This design was run with a modified .lib file in place of the original IHP SG13G2 PDK's. Gate delays, capacitances and power were changed (see the excerpt below), so these are not the results of the original IHP SG13G2. The PDK's .lef, .gds and wire RC files are unchanged.

==> src/rtl/reg_mm_master.sv <==
// Avalon-MM host for register-bank slaves: takes one read/write command at a
// time, runs it on the bus honouring waitrequest, and returns a one-cycle
// response carrying read data and a timeout flag. Every output is a flop.
module reg_mm_master #(
  parameter int ADDR_W            = 32,
  parameter int DATA_W            = 32,
  parameter int USE_READDATAVALID = 1,
  parameter int READ_LATENCY      = 1,
  parameter int TIMEOUT_CYCLES    = 256
) (
  input  logic              clk,
  input  logic              rst,
  input  logic              cmd_valid,
  output logic              cmd_ready,
  input  logic              cmd_write,
  input  logic [ADDR_W-1:0] cmd_addr,
  input  logic [DATA_W-1:0] cmd_wdata,
  output logic              rsp_valid,
  output logic [DATA_W-1:0] rsp_rdata,
  output logic              rsp_timeout,
  output logic [ADDR_W-1:0] avm_address,
  output logic              avm_read,
  output logic              avm_write,
  output logic [DATA_W-1:0] avm_writedata,
  input  logic [DATA_W-1:0] avm_readdata,
  input  logic              avm_readdatavalid,
  input  logic              avm_waitrequest
);

  typedef enum logic [2:0] {
    ST_IDLE,
    ST_WR,
    ST_RD_REQ,
    ST_RD_WAIT,
    ST_RESP
  } state_t;

  // One counter serves both the timeout and the fixed read latency, since both
  // restart on state entry; it is wide enough for either limit.
  localparam int CNT_W = $clog2(TIMEOUT_CYCLES + 16);

  state_t              state_q, state_d;
  logic [CNT_W-1:0]    cnt_q, cnt_d;
  logic                cmd_ready_q, cmd_ready_d;
  logic                rsp_valid_q, rsp_valid_d;
  logic [DATA_W-1:0]   rsp_rdata_q, rsp_rdata_d;
  logic                rsp_timeout_q, rsp_timeout_d;
  logic [ADDR_W-1:0]   avm_address_q, avm_address_d;
  logic                avm_read_q, avm_read_d;
  logic                avm_write_q, avm_write_d;
  logic [DATA_W-1:0]   avm_writedata_q, avm_writedata_d;
  logic                timeout_hit;
  logic                rd_done;
  logic                in_wait_state;

  assign timeout_hit   = (cnt_q == CNT_W'(TIMEOUT_CYCLES - 1));
  assign in_wait_state = (state_q == ST_WR) || (state_q == ST_RD_REQ) ||
                         (state_q == ST_RD_WAIT);

  // Read completion in RD_WAIT: readdatavalid, or the fixed latency expiring.
  always_comb begin
    rd_done = 1'b0;
    if (USE_READDATAVALID != 0) begin
      rd_done = avm_readdatavalid;
    end else begin
      rd_done = (cnt_q == CNT_W'(READ_LATENCY - 1));
    end
  end

  // Next-state and registered-output computation; completion beats timeout.
  always_comb begin
    state_d         = state_q;
    avm_address_d   = avm_address_q;
    avm_writedata_d = avm_writedata_q;
    rsp_rdata_d     = '0;
    rsp_timeout_d   = 1'b0;
    cnt_d           = cnt_q;

    case (state_q)
      ST_IDLE: begin
        if (cmd_valid && cmd_ready_q) begin
          avm_address_d   = cmd_addr;
          avm_writedata_d = cmd_wdata;
          state_d         = cmd_write ? ST_WR : ST_RD_REQ;
        end
      end
      ST_WR: begin
        if (!avm_waitrequest) begin
          state_d = ST_RESP;
        end else if (timeout_hit) begin
          state_d       = ST_RESP;
          rsp_timeout_d = 1'b1;
        end
      end
      ST_RD_REQ: begin
        if (!avm_waitrequest) begin
          // Data arriving with the acceptance skips RD_WAIT entirely.
          if ((USE_READDATAVALID != 0) && avm_readdatavalid) begin
            rsp_rdata_d = avm_readdata;
            state_d     = ST_RESP;
          end else begin
            state_d = ST_RD_WAIT;
          end
        end else if (timeout_hit) begin
          state_d       = ST_RESP;
          rsp_timeout_d = 1'b1;
        end
      end
      ST_RD_WAIT: begin
        if (rd_done) begin
          rsp_rdata_d = avm_readdata;
          state_d     = ST_RESP;
        end else if (timeout_hit) begin
          state_d       = ST_RESP;
          rsp_timeout_d = 1'b1;
        end
      end
      ST_RESP: begin
        state_d = ST_IDLE;
      end
      default: begin
        state_d = ST_IDLE;
      end
    endcase

    if (state_d != state_q) begin
      cnt_d = '0;
    end else if (in_wait_state) begin
      cnt_d = cnt_q + CNT_W'(1);
    end

    cmd_ready_d = (state_d == ST_IDLE);
    rsp_valid_d = (state_d == ST_RESP);
    avm_write_d = (state_d == ST_WR);
    avm_read_d  = (state_d == ST_RD_REQ);
  end

  // State and output registers; reset drops any in-flight transaction.
  always_ff @(posedge clk or posedge rst) begin
    if (rst) begin
      state_q         <= ST_IDLE;
      cnt_q           <= '0;
      cmd_ready_q     <= 1'b1;
      rsp_valid_q     <= 1'b0;
      rsp_rdata_q     <= '0;
      rsp_timeout_q   <= 1'b0;
      avm_address_q   <= '0;
      avm_read_q      <= 1'b0;
      avm_write_q     <= 1'b0;
      avm_writedata_q <= '0;
    end else begin
      state_q         <= state_d;
      cnt_q           <= cnt_d;
      cmd_ready_q     <= cmd_ready_d;
      rsp_valid_q     <= rsp_valid_d;
      rsp_rdata_q     <= rsp_rdata_d;
      rsp_timeout_q   <= rsp_timeout_d;
      avm_address_q   <= avm_address_d;
      avm_read_q      <= avm_read_d;
      avm_write_q     <= avm_write_d;
      avm_writedata_q <= avm_writedata_d;
    end
  end

  assign cmd_ready     = cmd_ready_q;
  assign rsp_valid     = rsp_valid_q;
  assign rsp_rdata     = rsp_rdata_q;
  assign rsp_timeout   = rsp_timeout_q;
  assign avm_address   = avm_address_q;
  assign avm_read      = avm_read_q;
  assign avm_write     = avm_write_q;
  assign avm_writedata = avm_writedata_q;

endmodule

==> config.mk <==
export PLATFORM = ihp-sg13g2
export DESIGN_NAME = reg_mm_master
export DESIGN_NICKNAME = d
export VERILOG_FILES = /design/src/rtl/reg_mm_master.sv
export SDC_FILE = /design/constraint.sdc
export NUM_CORES = 1
export LEC_CHECK = 0
export BUFFER_PORTS_ARGS = -buffer_cell sg13g2_buf_4
export CAP_MARGIN = 5
export CORE_MARGIN = 25
export CORE_UTILIZATION = 45
export DETAILED_ROUTE_END_ITERATION = 8
export LIB_FILES = /design/modified/sg13g2_stdcell_typ_1p20V_25C.lib
export PLACE_DENSITY = 0.77
export RECOVER_POWER = 100
export SLEW_MARGIN = 20
export SYNTH_ARGS = -nofsm -noshare
export SYNTH_HDL_FRONTEND = slang
export SYNTH_SLANG_ARGS = --single-unit
==> constraint.sdc <==
create_clock -name clk -period 1.75 [get_ports clk]
set_input_delay 0.2625 -clock clk [delete_from_list [all_inputs] [get_ports clk]]
set_output_delay 0.2625 -clock clk [all_outputs]
set_load 0.02 [all_outputs]
==> ihp-sg13g2_excerpts/config.mk <==
# From ihp-sg13g2/config.mk (excerpt)
# The design's config.mk overrides what is set with ?=.
export DONT_USE_CELLS += \
sg13g2_lgcp_1 \
sg13g2_sighold \
sg13g2_slgcp_1 \
sg13g2_dfrbp_2
export IO_PLACER_V ?= Metal2
export IO_PLACER_H ?= Metal3
export MIN_ROUTING_LAYER    ?= Metal2
export MAX_ROUTING_LAYER    ?= Metal5
==> ihp-sg13g2_excerpts/tech.lef <==
# From ihp-sg13g2/lef/sg13g2_tech.lef (excerpt)
LAYER Metal1
  TYPE ROUTING ;
  DIRECTION HORIZONTAL ;
  PITCH 0.42 ;
  WIDTH 0.16 ;
END Metal1
LAYER Metal2
  TYPE ROUTING ;
  DIRECTION VERTICAL ;
  PITCH 0.48 ;
  WIDTH 0.20 ;
END Metal2
LAYER Metal3
  TYPE ROUTING ;
  DIRECTION HORIZONTAL ;
  PITCH 0.42 ;
  WIDTH 0.20 ;
END Metal3
LAYER Metal4
  TYPE ROUTING ;
  DIRECTION VERTICAL ;
  PITCH 0.48 ;
  WIDTH 0.20 ;
END Metal4
LAYER Metal5
  TYPE ROUTING ;
  DIRECTION HORIZONTAL ;
  PITCH 0.42 ;
  WIDTH 0.20 ;
END Metal5
# From ihp-sg13g2/lef/sg13g2_stdcell.lef (excerpt)
SITE CoreSite
  CLASS CORE ;
  SIZE 0.48 BY 3.78 ;
END CoreSite
==> ihp-sg13g2_excerpts/setRC.tcl <==
# From ihp-sg13g2/setRC.tcl (excerpt)
# Resistance in kohm and capacitance in pF, per um of wire. Final timing uses extracted values instead.
set_layer_rc -layer Metal2 -resistance 2.53519E-03 -capacitance 1.69121E-04
set_layer_rc -layer Metal3 -resistance 1.54329E-03 -capacitance 1.82832E-04
set_layer_rc -layer Metal4 -resistance 6.31424E-04 -capacitance 1.66454E-04
set_layer_rc -layer Metal5 -resistance 6.84051E-04 -capacitance 8.57431E-05
set_wire_rc -signal -resistance 2.07259E-03 -capacitance 1.73072E-04
set_wire_rc -clock -resistance 2.48603E-03 -capacitance 1.44812E-04
==> ihp-sg13g2_excerpts/modified/cells.lib <==
/* modified .lib (not the original values) */
/* Excerpt of the modified library that the flow read. Cells: for some kinds of gate, the type with
   the most total area after synthesis (run 1). Some cells of the worst setup path after layout (run
   1) are included. Delay tables are given for some arcs of that path, cut to the rows and columns
   near its slews and loads. The other tables are samples, cut to their first index points.
   Everything else is left out. */
/* /design/modified/sg13g2_stdcell_typ_1p20V_25C.lib (modified) */
library (sg13g2_stdcell_typ_1p20V_25C) {
  delay_model : table_lookup;
  capacitive_load_unit (1,pf);
  leakage_power_unit : "1pW";
  time_unit : "1ns";
  voltage_unit : "1V";
  nom_voltage : 1.2;
  power_lut_template (POWER_7x7ds1) {
    variable_1 : input_transition_time;
    variable_2 : total_output_net_capacitance;
  }
  lu_table_template (TIMING_DELAY_7x7ds1) {
    variable_1 : input_net_transition;
    variable_2 : total_output_net_capacitance;
  }
  power_lut_template (passive_POWER_7x1ds1) {
    variable_1 : input_transition_time;
  }
  cell (sg13g2_a21o_1) {
    area : 12.7008;
    cell_leakage_power : 227.946;
    pin (X) {
      direction : "output";
      function : "((A1*A2)+B1)";
      timing () {
        related_pin : "A1";
        timing_sense : positive_unate;
        timing_type : combinational;
        cell_rise (TIMING_DELAY_7x7ds1) {
          index_1 ("0.0186, 0.0966, 0.174");
          index_2 ("0.001, 0.0234");
          values ( \
            "0.0589612, 0.110566", \
            "0.0851494, 0.136845", \
            "0.103709, 0.156224" \
          );
        }
      }
    }
    pin (A1) {
      direction : "input";
      capacitance : 0.0033698;
    }
    pin (A2) {
      direction : "input";
      capacitance : 0.0034811;
    }
    pin (B1) {
      direction : "input";
      capacitance : 0.00326322;
    }
  }
  cell (sg13g2_and2_1) {
    area : 9.072;
    cell_leakage_power : 199.535;
    pin (X) {
      direction : "output";
      function : "(A*B)";
      timing () {
        related_pin : "B";
        timing_sense : positive_unate;
        timing_type : combinational;
        cell_rise (TIMING_DELAY_7x7ds1) {
          index_1 ("0.0966, 0.174, 0.3294");
          index_2 ("0.001, 0.0234");
          values ( \
            "0.0987285, 0.166272", \
            "0.119174, 0.187879", \
            "0.148666, 0.219819" \
          );
        }
      }
      internal_power () {
        related_pin : "B";
        rise_power (POWER_7x7ds1) {
          index_1 ("0.0186, 0.0966");
          index_2 ("0.001, 0.0234, 0.039");
          values ( \
            "0.0107275, 0.01128, 0.0112832", \
            "0.010389, 0.0108836, 0.0110159" \
          );
        }
      }
    }
    pin (A) {
      direction : "input";
      capacitance : 0.00320363;
    }
    pin (B) {
      direction : "input";
      capacitance : 0.00319551;
    }
  }
  cell (sg13g2_and3_1) {
    area : 12.7008;
    pin (X) {
      direction : "output";
      function : "(A*B*C)";
      timing () {
        related_pin : "C";
        timing_sense : positive_unate;
        timing_type : combinational;
        cell_rise (TIMING_DELAY_7x7ds1) {
          index_1 ("0.0186, 0.0966, 0.174");
          index_2 ("0.0234, 0.039");
          values ( \
            "0.172974, 0.215757", \
            "0.201771, 0.244458", \
            "0.223341, 0.266273" \
          );
        }
      }
    }
    pin (A) {
      direction : "input";
      capacitance : 0.00319501;
    }
    pin (B) {
      direction : "input";
      capacitance : 0.00316816;
    }
    pin (C) {
      direction : "input";
      capacitance : 0.00317832;
    }
  }
  cell (sg13g2_buf_1) {
    area : 7.2576;
    pin (X) {
      direction : "output";
      function : "A";
      timing () {
        related_pin : "A";
        timing_sense : positive_unate;
        timing_type : combinational;
        cell_rise (TIMING_DELAY_7x7ds1) {
          index_1 ("0.0186, 0.0966, 0.174, 0.3294");
          index_2 ("0.001, 0.0234, 0.039");
          values ( \
            "0.0492039, 0.114162, 0.157302", \
            "0.0821446, 0.147736, 0.190946", \
            "0.10275, 0.169071, 0.2122", \
            "0.131579, 0.200677, 0.243724" \
          );
        }
      }
    }
    pin (A) {
      direction : "input";
      capacitance : 0.00287451;
    }
  }
  cell (sg13g2_buf_8) {
    area : 23.5872;
    cell_leakage_power : 1309.18;
    pin (X) {
      direction : "output";
      function : "A";
    }
    pin (A) {
      direction : "input";
      capacitance : 0.0108785;
    }
  }
  cell (sg13g2_dfrbpq_1) {
    area : 48.9888;
    cell_leakage_power : 954.665;
    pin (Q) {
      direction : "output";
      function : "IQ";
      timing () {
        related_pin : "CLK";
        timing_sense : non_unate;
        timing_type : rising_edge;
        cell_rise (TIMING_DELAY_7x7ds1) {
          index_1 ("0.0186, 0.0966");
          index_2 ("0.001, 0.0234");
          values ( \
            "0.0875347, 0.124071", \
            "0.108574, 0.145433" \
          );
        }
      }
    }
    pin (CLK) {
      direction : "input";
      capacitance : 0.00268659;
      internal_power () {
        rise_power (passive_POWER_7x1ds1) {
          index_1 ("0.0186, 0.0966, 0.174");
          values ( \
            "0.00950025, 0.00916803, 0.00919073" \
          );
        }
      }
    }
    pin (D) {
      direction : "input";
      capacitance : 0.00137703;
    }
    pin (RESET_B) {
      direction : "input";
      capacitance : 0.00493406;
    }
    ff (IQ,IQN) {
      clear : "RESET_B'";
      clocked_on : "CLK";
      next_state : "D";
    }
  }
  cell (sg13g2_inv_1) {
    area : 5.4432;
    cell_leakage_power : 138.607;
    pin (Y) {
      direction : "output";
      function : "!(A)";
      timing () {
        related_pin : "A";
        timing_sense : negative_unate;
        timing_type : combinational;
        cell_rise (TIMING_DELAY_7x7ds1) {
          index_1 ("0.0186, 0.0966");
          index_2 ("0.001, 0.0234, 0.039");
          values ( \
            "0.0129558, 0.053485, 0.0807263", \
            "0.025095, 0.0802488, 0.108575" \
          );
        }
      }
    }
    pin (A) {
      direction : "input";
      capacitance : 0.00283878;
    }
  }
  cell (sg13g2_mux2_1) {
    area : 18.144;
    cell_leakage_power : 697.139;
    pin (X) {
      direction : "output";
      function : "(!S*A0)+(S*A1)";
      timing () {
        related_pin : "A0";
        timing_sense : positive_unate;
        timing_type : combinational;
        cell_rise (TIMING_DELAY_7x7ds1) {
          index_1 ("0.0186, 0.0966");
          index_2 ("0.001, 0.0234, 0.039");
          values ( \
            "0.0419918, 0.0795274, 0.103121", \
            "0.0608677, 0.0985802, 0.122225" \
          );
        }
      }
      internal_power () {
        related_pin : "S";
        rise_power (POWER_7x7ds1) {
          index_1 ("0.0186, 0.0966");
          index_2 ("0.001, 0.0234, 0.039");
          values ( \
            "0.0141598, 0.0147535, 0.0147964", \
            "0.0140173, 0.0145809, 0.014672" \
          );
        }
      }
    }
    pin (A0) {
      direction : "input";
      capacitance : 0.00322544;
    }
    pin (A1) {
      direction : "input";
      capacitance : 0.00334615;
    }
    pin (S) {
      direction : "input";
      capacitance : 0.00585836;
    }
  }
  cell (sg13g2_nand2b_1) {
    area : 9.072;
    pin (Y) {
      direction : "output";
      function : "!(!A_N*B)";
      timing () {
        related_pin : "A_N";
        timing_sense : positive_unate;
        timing_type : combinational;
        cell_rise (TIMING_DELAY_7x7ds1) {
          index_1 ("0.0966, 0.174");
          index_2 ("0.001, 0.0234, 0.039");
          values ( \
            "0.0495558, 0.0878613, 0.113212", \
            "0.0617555, 0.100411, 0.125722" \
          );
        }
      }
    }
    pin (A_N) {
      direction : "input";
      capacitance : 0.00251124;
    }
    pin (B) {
      direction : "input";
      capacitance : 0.00338841;
    }
  }
  cell (sg13g2_nand4_1) {
    area : 10.8864;
    cell_leakage_power : 248.16;
    pin (Y) {
      direction : "output";
      function : "!(A*B*C*D)";
    }
    pin (A) {
      direction : "input";
      capacitance : 0.00321555;
    }
    pin (B) {
      direction : "input";
      capacitance : 0.00337158;
    }
    pin (C) {
      direction : "input";
      capacitance : 0.00339256;
    }
    pin (D) {
      direction : "input";
      capacitance : 0.00335926;
    }
  }
  cell (sg13g2_nor2_1) {
    area : 7.2576;
    cell_leakage_power : 180.773;
    pin (Y) {
      direction : "output";
      function : "!(A+B)";
      timing () {
        related_pin : "A";
        timing_sense : negative_unate;
        timing_type : combinational;
        cell_rise (TIMING_DELAY_7x7ds1) {
          index_1 ("0.0186, 0.0966, 0.174");
          index_2 ("0.001, 0.0234");
          values ( \
            "0.0364947, 0.150438", \
            "0.0570812, 0.177515", \
            "0.0682672, 0.201141" \
          );
        }
      }
    }
    pin (A) {
      direction : "input";
      capacitance : 0.00386166;
    }
    pin (B) {
      direction : "input";
      capacitance : 0.00370721;
    }
  }
  cell (sg13g2_o21ai_1) {
    area : 9.072;
    cell_leakage_power : 365.99;
    pin (Y) {
      direction : "output";
      function : "!((A1+A2)*B1)";
      timing () {
        related_pin : "A1";
        timing_sense : negative_unate;
        timing_type : combinational;
        cell_rise (TIMING_DELAY_7x7ds1) {
          index_1 ("0.0186, 0.0966, 0.174");
          index_2 ("0.001, 0.0234, 0.039");
          values ( \
            "0.0661731, 0.221391, 0.327674", \
            "0.0943948, 0.253472, 0.360035", \
            "0.112745, 0.280927, 0.387881" \
          );
        }
      }
    }
    pin (A1) {
      direction : "input";
      capacitance : 0.00333783;
    }
    pin (A2) {
      direction : "input";
      capacitance : 0.00330719;
    }
    pin (B1) {
      direction : "input";
      capacitance : 0.00317753;
    }
  }
  cell (sg13g2_or4_1) {
    area : 14.5152;
    cell_leakage_power : 327.648;
    pin (X) {
      direction : "output";
      function : "(A+B+C+D)";
      timing () {
        related_pin : "A";
        timing_sense : positive_unate;
        timing_type : combinational;
        cell_rise (TIMING_DELAY_7x7ds1) {
          index_1 ("0.0186, 0.0966, 0.174");
          index_2 ("0.001, 0.0234");
          values ( \
            "0.05404, 0.109753", \
            "0.088504, 0.144094", \
            "0.112319, 0.168898" \
          );
        }
      }
    }
    pin (A) {
      direction : "input";
      capacitance : 0.00235494;
    }
    pin (B) {
      direction : "input";
      capacitance : 0.00227241;
    }
    pin (C) {
      direction : "input";
      capacitance : 0.00224259;
    }
    pin (D) {
      direction : "input";
      capacitance : 0.00216788;
    }
  }
  cell (sg13g2_xor2_1) {
    area : 14.5152;
    cell_leakage_power : 243.958;
    pin (X) {
      direction : "output";
      function : "(A^B)";
      timing () {
        related_pin : "A";
        timing_sense : non_unate;
        timing_type : combinational;
        cell_rise (TIMING_DELAY_7x7ds1) {
          index_1 ("0.0186, 0.0966, 0.174");
          index_2 ("0.001, 0.0234");
          values ( \
            "0.038172, 0.123934", \
            "0.0567707, 0.145449", \
            "0.0681525, 0.16356" \
          );
        }
      }
    }
    pin (A) {
      direction : "input";
      capacitance : 0.00718159;
    }
    pin (B) {
      direction : "input";
      capacitance : 0.00641951;
    }
  }
}
Results with the modified .lib:
# The excerpt's cells in the synthesized netlist (run 1)
synth_cells_by_type:
  columns: ["cell", "count", "area_um2"]
  rows:
  - ["dfrbpq_1", 112, 5486.7]
  - ["mux2_1", 64, 1161.2]
  - ["and2_1", 35, 317.5]
  - ["buf_8", 7, 165.1]
  - ["nor2_1", 17, 123.4]
  - ["xor2_1", 6, 87.1]
  - ["nand4_1", 6, 65.3]
  - ["nand2b_1", 6, 54.4]
  - ["a21o_1", 4, 50.8]
  - ["o21ai_1", 4, 36.3]
  - ["inv_1", 6, 32.7]
  - ["or4_1", 1, 14.5]
  - ["and3_1", 1, 12.7]
  - ["types not in the excerpt (14)", 33, 350.2]
  - ["total", 302, 7958.0]

# Worst setup path after layout (run 1), arc by arc
# Loads are pin plus wire capacitance. Wire resistance can move a delay away from a plain table lookup.
layout_launch:
  path_kind: "flip-flop to flip-flop"
  launch_clk_at_ns: 0.3589
layout_path_arcs:
  columns: ["cell", "arc", "edges", "input_wire_delay_ns", "input_transition_ns", "load_cap_pF", "arc_delay_ns"]
  rows:
  - ["dfrbpq_1", "CLK to Q", "rise to rise", 0.0000, 0.0364, 0.0175, 0.1192]
  - ["buf_1", "A to X", "rise to rise", 0.0002, 0.0443, 0.0360, 0.1598]
  - ["nand2b_1", "A_N to Y", "rise to rise", 0.0004, 0.1504, 0.0084, 0.0707]
  - ["and3_1", "C to X", "rise to rise", 0.0000, 0.0349, 0.0346, 0.2092]
  - ["buf_1", "A to X", "rise to rise", 0.0007, 0.1460, 0.0171, 0.1427]
  - ["buf_1", "A to X", "rise to rise", 0.0003, 0.0784, 0.0358, 0.1740]
  - ["and2_1", "B to X", "rise to rise", 0.0006, 0.1500, 0.0036, 0.1208]
layout_path_end:
  arrival_ns: 1.3575
  t_required_ns: 2.0465
  slack_ns: 0.6890

Results with the modified .lib:
==> reports/qor.yml, run 1 <==
die_w_microns: 183.0
violations: "fanout limit"
reg2regPathDepth: 6
synth_seq_cells: 112
crit_end: "rsp_rdata[18]"
io_pins: 203
syn2layout_area_growth_pct: 43.66
crit_path_end_kind: "register"
synthDistinctLibCells: 27
fin_nets: 704
fin_tns_setup_ns: 0
metal2_usage: 0.1812
die-height_microns: 183.0
grt_overflow: 0
regToRegEndpoint: "rsp_rdata[18]"
grt.busiest_layer: "Metal2"
drtAntennaViolNets: 0
grt_start_max_net_pins: 17
syn_inst: 302
ir_drop_v: 0.01071
tightestPinTransition_ns: 0.2767
place.gp.congestion: 0.6130
yosys_warnings: 1
cts_buffers: 17
finClkSkew_ns: 0.003757
yosys.area.top_type_share: 0.6895
syn_nets: 404
portBuffers: 202
worstSkewPairLatency_ns: 0.36
initial_core_util: 0.4674
critPathArrivalTime_ns: 1.36
rrSetupSlack_ns: 0.69
final_util: 0.6715
fin_crit_ns: 1.061
grt_pass1_wl_microns: 27570
avgRoutedWirePerCell_microns: 33.60
synth_top_cell_by_area: "dfrbpq_1"
setup_viol: 0
drc: 0
synth-seq-area-share: 0.6895
grt_use_metal4: 0
path_clk_slew_ns: 0.04
drive_gt1_frac: 0.1967
worst-setup-path-type: "register to register"
hold_viol: 0
synth_most_common_cell: "dfrbpq_1"
avgSynthCellArea_sq_um: 26.35
vias: 3306
root_buffer: "buf_4"
p_leak_nw: 1189
drv_slew: 0
antenna_found_initial: 0
status: "finished, violations left"
dr.pass1.iters: 4
dieArea_sq_um: 33480
track_usage: 0.07626
row_count: 34
fin_crit_sh: 0.6063
p_per_area_nw_per_um2: 740.6
holdCritPathClass: "input port to register"
rsz0062_at_grt: "false"
relSlewSlack: 0.8897
fin_area_sq_um: 11430
clock_path_buffers: 2
ys.flop_type: "dfrbpq_1"
tap-cell-count: 0
cp_data_required_time_ns: 2.05
netlist_top_cells_area: "dfrbpq_1, mux2_1, and2_1"
syn_area_sq_um: 7958
cts_setup_buffers: 0
max_freq_mhz: 942.5
cts.sinks: 112
diodes: 0
cts.htree.levels: 4
place_area_sq_um: 10960
metal3_usage: 0.1291
synth_common_cells: "dfrbpq_1, mux2_1, and2_1"
grt_pass1_vias: 3381
initialDrtViolationCount: 165
viasPerCell: 5.510
startpoint: "state_q[0]"
dp_hpwl_microns: 16030
totalWireLength_microns: 20160
start_kind: "register"
cts_tree: "built"
rr_startpoint: "state_q[0]"
drv_fanout: 1
core-area_sq_um: 17030
path_max_fanout: 8
cap_violations: 0
-- per-stage QoR --
step | setup slack [ns] | cells | hold WS (ns) | power, W
after floorplan | 0.2773 | 302 | 0.1882 | 0.006238
after global placement | 0.5721 | 533 | 0.1691 | 0.007640
after detailed placement | 0.5248 | 533 | 0.1695 | 0.007696
after CTS | 0.6845 | 550 | 0.004703 | 0.009054
after global routing | 0.5733 | 600 | -0.0009252 | 0.008848
final | 0.6890 | 600 | 0.02840 | 0.008467
-- worst max-delay path, cell delays in order, from the launching register on --
cell	delay (ns)
dfrbpq_1	0.12
buf_1	0.16
nand2b_1	0.07
and3_1	0.21
buf_1	0.14
buf_1	0.17
and2_1	0.12
-- worst min-delay path by stage --
stage | start | end | slack [ns] | depth (start not counted)
global placement | avm_writedata[1] | avm_writedata[1] | 0.17 | 1
global route | avm_readdata[7] | rsp_rdata[7] | -0.0009 | 2
detailed placement | avm_address[25] | avm_address[25] | 0.17 | 1
floorplan | cnt_q[7] | cnt_q[7] | 0.19 | 2
CTS | cmd_addr[13] | avm_address[13] | 0.005 | 2
finish | cmd_wdata[16] | avm_writedata[16] | 0.03 | 2
-- area by class of cell --
cell class,count,area [sq um]
clock buffers,17,391.9
fillers,739,5594
inverters,6,32.66
multi-input cells,171,2201
flip-flops and latches,112,5487
repair buffers,294,3320
-- sequential cells by signal, indices dropped and copies added (netlist names) --
signal         cells
avm_address       32
avm_writedata     32
rsp_rdata         32
cnt_q              9
state_q            2
avm_read           1
avm_write          1
cmd_ready          1
rsp_timeout        1
rsp_valid          1
-- metal layers --
| layer | vias to the layer above | wire, microns |
|---|---|---|
| Metal2 | 1565 | 10810 |
| Metal4 | 0 | 109 |
| Metal1 | 1716 | - |
| Metal5 | - | 0 |
| Metal3 | 25 | 9245 |
-- cell families after synthesis --
logic type             synth area share
buffers and inverters           0.03306
XOR/XNOR                        0.01642
multiplexers                     0.1459
flip-flops                       0.6895
AND/OR/NAND/NOR                  0.1024
AO/OA/AOI/OAI                   0.01277
-- cells in the final DEF, fill, tap and decap left out --
| cell type | instances |
|---|---|
| and3_1 | 1 |
| mux2_1 | 64 |
| nand2b_1 | 6 |
| nand4_1 | 6 |
| nor2b_1 | 1 |
| nand3_1 | 5 |
| xor2_1 | 6 |
| inv_1 | 6 |
| dlygate4sd2_1 | 1 |
| dlygate4sd3_1 | 50 |
| and4_1 | 3 |
| xnor2_1 | 3 |
| and2_1 | 35 |
| dfrbpq_1 | 112 |
| nor2b_2 | 1 |
| nor3_1 | 2 |
| nand2_1 | 8 |
| buf_4 | 101 |
| nor2_1 | 17 |
| nand3b_1 | 1 |
| nor4_1 | 1 |
| a221oi_1 | 1 |
| or2_1 | 1 |
| a21o_1 | 4 |
| or4_1 | 1 |
| buf_8 | 16 |
| buf_1 | 143 |
| o21ai_1 | 4 |
-- repair_timing --
| item | 4_1_cts | 5_1_grt |
|---|---|---|
| hold buffers | 0 | 50 |
| resized for setup | 0 | 0 |
| hold endpoints to repair | 0 | 50 |
| endpoints found under the setup margin | 0 | 0 |
-- report_power, final --
part	switching (W)	total, W	internal [W]
clock	0.000597	0.00133	0.000736
sequential	0.000294	0.00430	0.00401
combinational	0.00134	0.00283	0.00149
total	0.00224	0.00847	0.00623
Note: power is estimated with default switching activity, not from simulation.
==> run 2, diff against run 1 <==
- ABC_AREA: default -> 1
- PLACE_DENSITY: 0.77 -> 0.76
- clock period: 1.75 -> 1 ns (I/O delays scaled with it)
Results with the modified .lib:
==> reports/qor.yml, run 2 <==
status: "finished, violations left"
violations: "fanout limit"
avgRoutedWirePerCell_microns: 33.99  # +1.1%
cts_tree: "built"
place.gp.congestion: 0.6176  # +0.75%
cp_data_required_time_ns: 1.30  # -0.75 ns
relSlewSlack: 0.9012  # +0.01155
dp_hpwl_microns: 16960  # +5.8%
antenna_found_initial: 0  # unchanged
diodes: 0  # unchanged
drt-metal2-wl_microns: 13880  # +28%
netlist_top_cells_area: "dfrbpq_1, mux2_1, nand2_1"
synth-compound-area-share: 0.003091  # -0.009677
tap-cell-count: 0  # unchanged
p_total_w: 0.01504  # +78%
io_pins: 203  # unchanged
synth-seq-area-share: 0.6687  # -0.02073
initialDrtViolationCount: 267  # +62%
path_clk_slew_ns: 0.04  # about the same
synth_top_cell_by_area: "dfrbpq_1"
crit_path_end_kind: "register"
grt_pass1_vias: 4149  # +23%
row_count: 35  # +2.9%
max_freq_mhz: 1088  # +15%
synth_mux_area_frac: 0.1415  # -0.004388
drive_gt1_frac: 0.1752  # -0.02149
finClkSkew_ns: 0.003666  # -0.00009098 ns
synth_comb_area_leader: "multiplexers"
drv_slew: 0  # unchanged
regToRegEndpoint: "rsp_rdata[26]"
grt_pass1_wl_microns: 35190  # +28%
cap_violations: 0  # unchanged
die_w_microns: 185.0  # +1.1%
slowest_delay_ns: 0.38  # +0.17 ns
portBuffers: 202  # unchanged
syn_inst: 367  # +22%
p_per_area_nw_per_um2: 1194  # +61%
cts.htree.levels: 4  # unchanged
setup_viol: 0  # unchanged
grt_start_max_net_pins: 17  # unchanged
crit_end: "rsp_rdata[26]"
initial_core_util: 0.4614  # -0.005963
path_max_fanout: 7  # -1
ys.flop_type: "dfrbpq_1"
worst-setup-path-type: "register to register"
reg2regPathDepth: 8  # +2
layout_commonest_cell: "buf_1"
avgSynthCellArea_sq_um: 22.36  # -15%
dr.pass1.iters: 4  # unchanged
critPathArrivalTime_ns: 1.22  # -0.14 ns
slowest_stage: "dlygate4sd3_1"
worstSkewPairLatency_ns: 0.37  # about the same
ir_drop_v: 0.01603  # +50%
drv_fanout: 1  # unchanged
holdCritPathClass: "input port to register"
final_cell_mix: "buf_1, dfrbpq_1, buf_4"
vias: 3961  # +20%
hold_viol: 0  # unchanged
rrSetupSlack_ns: 0.08  # -0.61 ns
fin_crit_ns: 0.9189  # -0.1421 ns
fin_tns_setup_ns: 0  # unchanged
syn_nets: 469  # +16%
die-height_microns: 185.0  # +1.1%
root_buffer: "buf_4"
fin_nets: 829  # +18%
wl_metal3_microns: 10050  # +8.7%
synth_xor_area_frac: 0.01238  # -0.004032
syn_area_sq_um: 8205  # +3.1%
tightestPinTransition_ns: 0.2477  # -0.02895 ns
place_area_sq_um: 11330  # +3.4%
rr_startpoint: "rsp_valid"
dieArea_sq_um: 34240  # +2.3%
core-area_sq_um: 17780  # +4.4%
synth_seq_cells: 112  # unchanged
crit_chain: "inv_1, nand2_1, inv_1, nand2_1, a21oi_2, nand2_1, dlygate4sd3_1, inv_1"
rsz0062_at_grt: "false"
synth_common_cells: "dfrbpq_1, inv_1, mux2_1"
fin_area_sq_um: 12600  # +10%
drtAntennaViolNets: 0  # unchanged
final_util: 0.7085  # +0.03701
start_kind: "register"
totalWireLength_microns: 24640  # +22%
viasPerCell: 5.463  # -0.84%
wl_metal4_microns: 711  # +550%
grt_overflow: 0  # unchanged
yosys.area.top_type_share: 0.6687  # -0.02073
clock_path_buffers: 2  # unchanged
yosys_warnings: 1  # unchanged
synth_most_common_cell: "dfrbpq_1"
track_usage: 0.09651  # +0.02025
p_leak_nw: 1155  # -2.9%
drc: 0  # unchanged
synthDistinctLibCells: 20  # -26%
syn2layout_area_growth_pct: 53.54
cts.sinks: 112  # unchanged
fin_crit_sh: 0.9189  # +0.3127
synthSimpleGateAreaFrac: 0.1002  # -0.002194
startpoint: "rsp_valid"
cts_buffers: 17  # unchanged
-- run 2: worst min path at each step --
stage / endpoint / cells after the start / startpoint / slack [ns]
6_report: state_q[1] / 5 / avm_readdatavalid / 0.01
5_1_grt: state_q[1] / 5 / avm_readdatavalid / -0.006
4_1_cts: cmd_ready / 5 / avm_readdatavalid / 0.009
3_5_place_dp: avm_address[5] / 1 / avm_address[5] / 0.17
3_3_place_gp: avm_address[23] / 1 / avm_address[23] / 0.17
2_1_floorplan: avm_address[0] / 1 / avm_address[0] / 0.19
-- run 2: critical path, delay by kind of cell (launching register included) --
kind / cells / cell delay, ns
buffers and inverters: 4 / 0.50
and+or+nand+nor: 3 / 0.13
AOI/OAI and AO/OA: 1 / 0.13
DFF: 1 / 0.11
-- run 2: layout make-up --
cell class | instances | area (sq um)
inverters | 71 | 388.3
fillers | 734 | 5184
clock buffers | 17 | 391.9
multi-input cells | 173 | 2099
flip-flops and latches | 112 | 5487
repair buffers | 352 | 4231
-- run 2: power by group --
part           switching (W)  internal, W  total [W]
logic                0.00248      0.00261    0.00509
registers           0.000587      0.00699    0.00758
clock network        0.00108      0.00129    0.00237
-- run 2: metal layers --
| metal | up-vias | part of all wire | track usage |
|---|---|---|---|
| Metal5 | - | 0 | 0 |
| Metal4 | 0 | 0.029 | 0.003698 |
| Metal3 | 92 | 0.41 | 0.1371 |
| Metal2 | 1911 | 0.56 | 0.2598 |
| Metal1 | 1958 | - | - |
-- run 2: timing repair --
action	in CTS	in global routing
hold buffers	102	0
setup endpoints to repair	0	1
setup buffers	0	2
gates resized for setup	0	0
endpoints found under the hold margin	100	0
-- run 2: kinds of logic (layout without fill, tap and decap cells) --
group                     Yosys count  in the layout
and+or+nand+nor                   100            100
xor gates and xnor gates            7              7
buffers and inverters              82            440
DFF                               112            112
muxes                              64             64
AOI/OAI and AO/OA                   2              2
-- run 2: metrics by stage --
stage	hold slack [ns]	instances	setup slack (ns)
6_report	0.01268	725	0.08105
4_1_cts	0.009000	723	0.06864
5_1_grt	-0.005667	725	0.01694
3_3_place_gp	0.1693	604	0.1432
3_5_place_dp	0.1695	604	0.1253
2_1_floorplan	0.1910	367	0.1889
==> run 3, diff against run 2 <==
- ABC_AREA: 1 -> 0
- PLACE_DENSITY: 0.76 -> 0.77
Results with the modified .lib:
==> reports/qor.yml, run 3 (synthesis gave the netlist of run 1 again) <==
status: "finished, violations left"
violations: "fanout limit"
place.gp.congestion: 0.6282  # +1.7%
path_max_fanout: 7  # unchanged
setup_viol: 0  # unchanged
dr.pass1.iters: 6  # +2
io_pins: 203  # unchanged
fin_tns_setup_ns: 0  # unchanged
syn2layout_area_growth_pct: 55.06
initialDrtViolationCount: 192  # -28%
holdCritPathClass: "input port to register"
grt_start_max_net_pins: 17  # unchanged
fin_crit_sh: 0.9332  # +0.01428
start_kind: "register"
final_cell_mix: "buf_1, dfrbpq_1, buf_4"
viasPerCell: 5.524  # +1.1%
startpoint: "rsp_valid"
cp_data_required_time_ns: 0.85  # -0.45 ns
reg2regPathDepth: 4  # -4
dp_hpwl_microns: 16400  # -3.3%
worst-setup-path-type: "register to output pin"
drv_fanout: 1  # unchanged
final_cells: 658  # -9.2%
layout_commonest_cell: "buf_1"
cts_buffers: 17  # unchanged
p_leak_nw: 1073  # -7.1%
cap_violations: 0  # unchanged
dpl.cell_count: 542  # -10%
crit_end: "rsp_valid"
dieArea_sq_um: 33480  # -2.2%
cts_tree: "built"
p_per_area_nw_per_um2: 1235  # +3.4%
initial_core_util: 0.4674  # +0.005963
rrSetupSlack_ns: 0.08  # about the same
relSlewSlack: 0.9043  # +0.003139
regToRegEndpoint: "rsp_rdata[31]"
die-height_microns: 183.0  # -1.1%
grt_pass1_wl_microns: 33500  # -4.8%
fin_nets: 762  # -8.1%
path_clk_slew_ns: 0.04  # about the same
antenna_found_initial: 0  # unchanged
drv_slew: 0  # unchanged
grt_pass1_vias: 3874  # -6.6%
tap-cell-count: 0  # unchanged
max_freq_mhz: 1072  # -1.5%
wl_metal3_microns: 10350  # +2.9%
vias: 3635  # -8.2%
critPathArrivalTime_ns: 0.78  # -0.44 ns
drt-metal2-wl_microns: 12580  # -9.3%
track_usage: 0.09351  # -0.003007
tightestPinTransition_ns: 0.2398  # -0.007869 ns
wl_metal4_microns: 251  # -65%
place_area_sq_um: 11140  # -1.7%
hold_slack_ns: 0.1150  # +0.1023 ns
rsz0062_at_grt: "false"
avgRoutedWirePerCell_microns: 35.22  # +3.6%
finClkSkew_ns: 0.006078  # +0.002412 ns
die_w_microns: 183.0  # -1.1%
drc: 0  # unchanged
crit_path_end_kind: "output pin"
diodes: 0  # unchanged
fin_area_sq_um: 12340  # -2.0%
top_layer_used: "Metal4"
hold_viol: 0  # unchanged
worstSkewPairLatency_ns: 0.37  # about the same
core-area_sq_um: 17030  # -4.2%
cts.sinks: 112  # unchanged
clock_path_buffers: 2  # unchanged
root_buffer: "buf_4"
totalWireLength_microns: 23180  # -5.9%
drtAntennaViolNets: 0  # unchanged
portBuffers: 202  # unchanged
rr_startpoint: "state_q[1]"
row_count: 34  # -2.9%
grt_overflow: 0  # unchanged
drive_gt1_frac: 0.1884  # +0.01328
cts.htree.levels: 4  # unchanged
fin_crit_ns: 0.9332  # +0.01428 ns
ir_drop_v: 0.01324  # -17%
[run 3: power by group]
group          switching [W]  internal [W]  total, W
Sequential          0.000596       0.00702   0.00761
Clock                0.00104       0.00129   0.00233
Combinational        0.00251       0.00279   0.00530
Total                0.00415        0.0111    0.0152
[run 3: worst min-delay path by stage]
| stage | start | end | slack, ns | depth (start not counted) |
|---|---|---|---|---|
| 6_report | cmd_valid | cmd_ready | 0.11 | 5 |
| 5_1_grt | cmd_valid | cmd_ready | 0.12 | 5 |
| 4_1_cts | rst | cnt_q[7] | 0.09 | 3 |
| 3_5_place_dp | avm_address[22] | avm_address[22] | 0.17 | 1 |
| 3_3_place_gp | avm_writedata[27] | avm_writedata[27] | 0.17 | 1 |
| 2_1_floorplan | cnt_q[7] | cnt_q[7] | 0.19 | 2 |
[run 3: per-layer routing]
layer   GRT usage  up-vias
Metal5          0        -
Metal4   0.001732        0
Metal3     0.1461       42
Metal2     0.2363     1759
Metal1          -     1834
[run 3: layout make-up]
type	instances	area, sq um
Multi-Input combinational cell	171	2205
Inverter	6	32.66
Clock buffer	17	391.9
Sequential cell	112	5487
Timing Repair Buffer	352	4224
Fill cell	666	4687
[run 3: worst max-delay path, cell delays in order, from the launching register on]
cell and delay [ns]:
dfrbpq_1 0.12, buf_1 0.15, buf_4 0.15
[run 3: repair_timing]
item | 4_1_cts | 5_1_grt
setup endpoints to repair | 0 | 5
endpoints found under the hold margin | 99 | 0
hold buffers | 99 | 0
resized for setup | 0 | 1
setup buffers | 0 | 0
[run 3: stage by stage]
| stage | total power (W) | worst slack [ns] | utilization |
|---|---|---|---|
| after floorplan | 0.01091 | 0.1889 | - |
| after global placement | 0.01358 | 0.1222 | 0.6537 |
| after detailed placement | 0.01367 | 0.09550 | 0.6541 |
| after CTS | 0.01628 | 0.04785 | 0.7721 |
| after global routing | 0.01586 | 0.003824 | 0.7247 |
| final | 0.01524 | 0.06677 | 0.7247 |
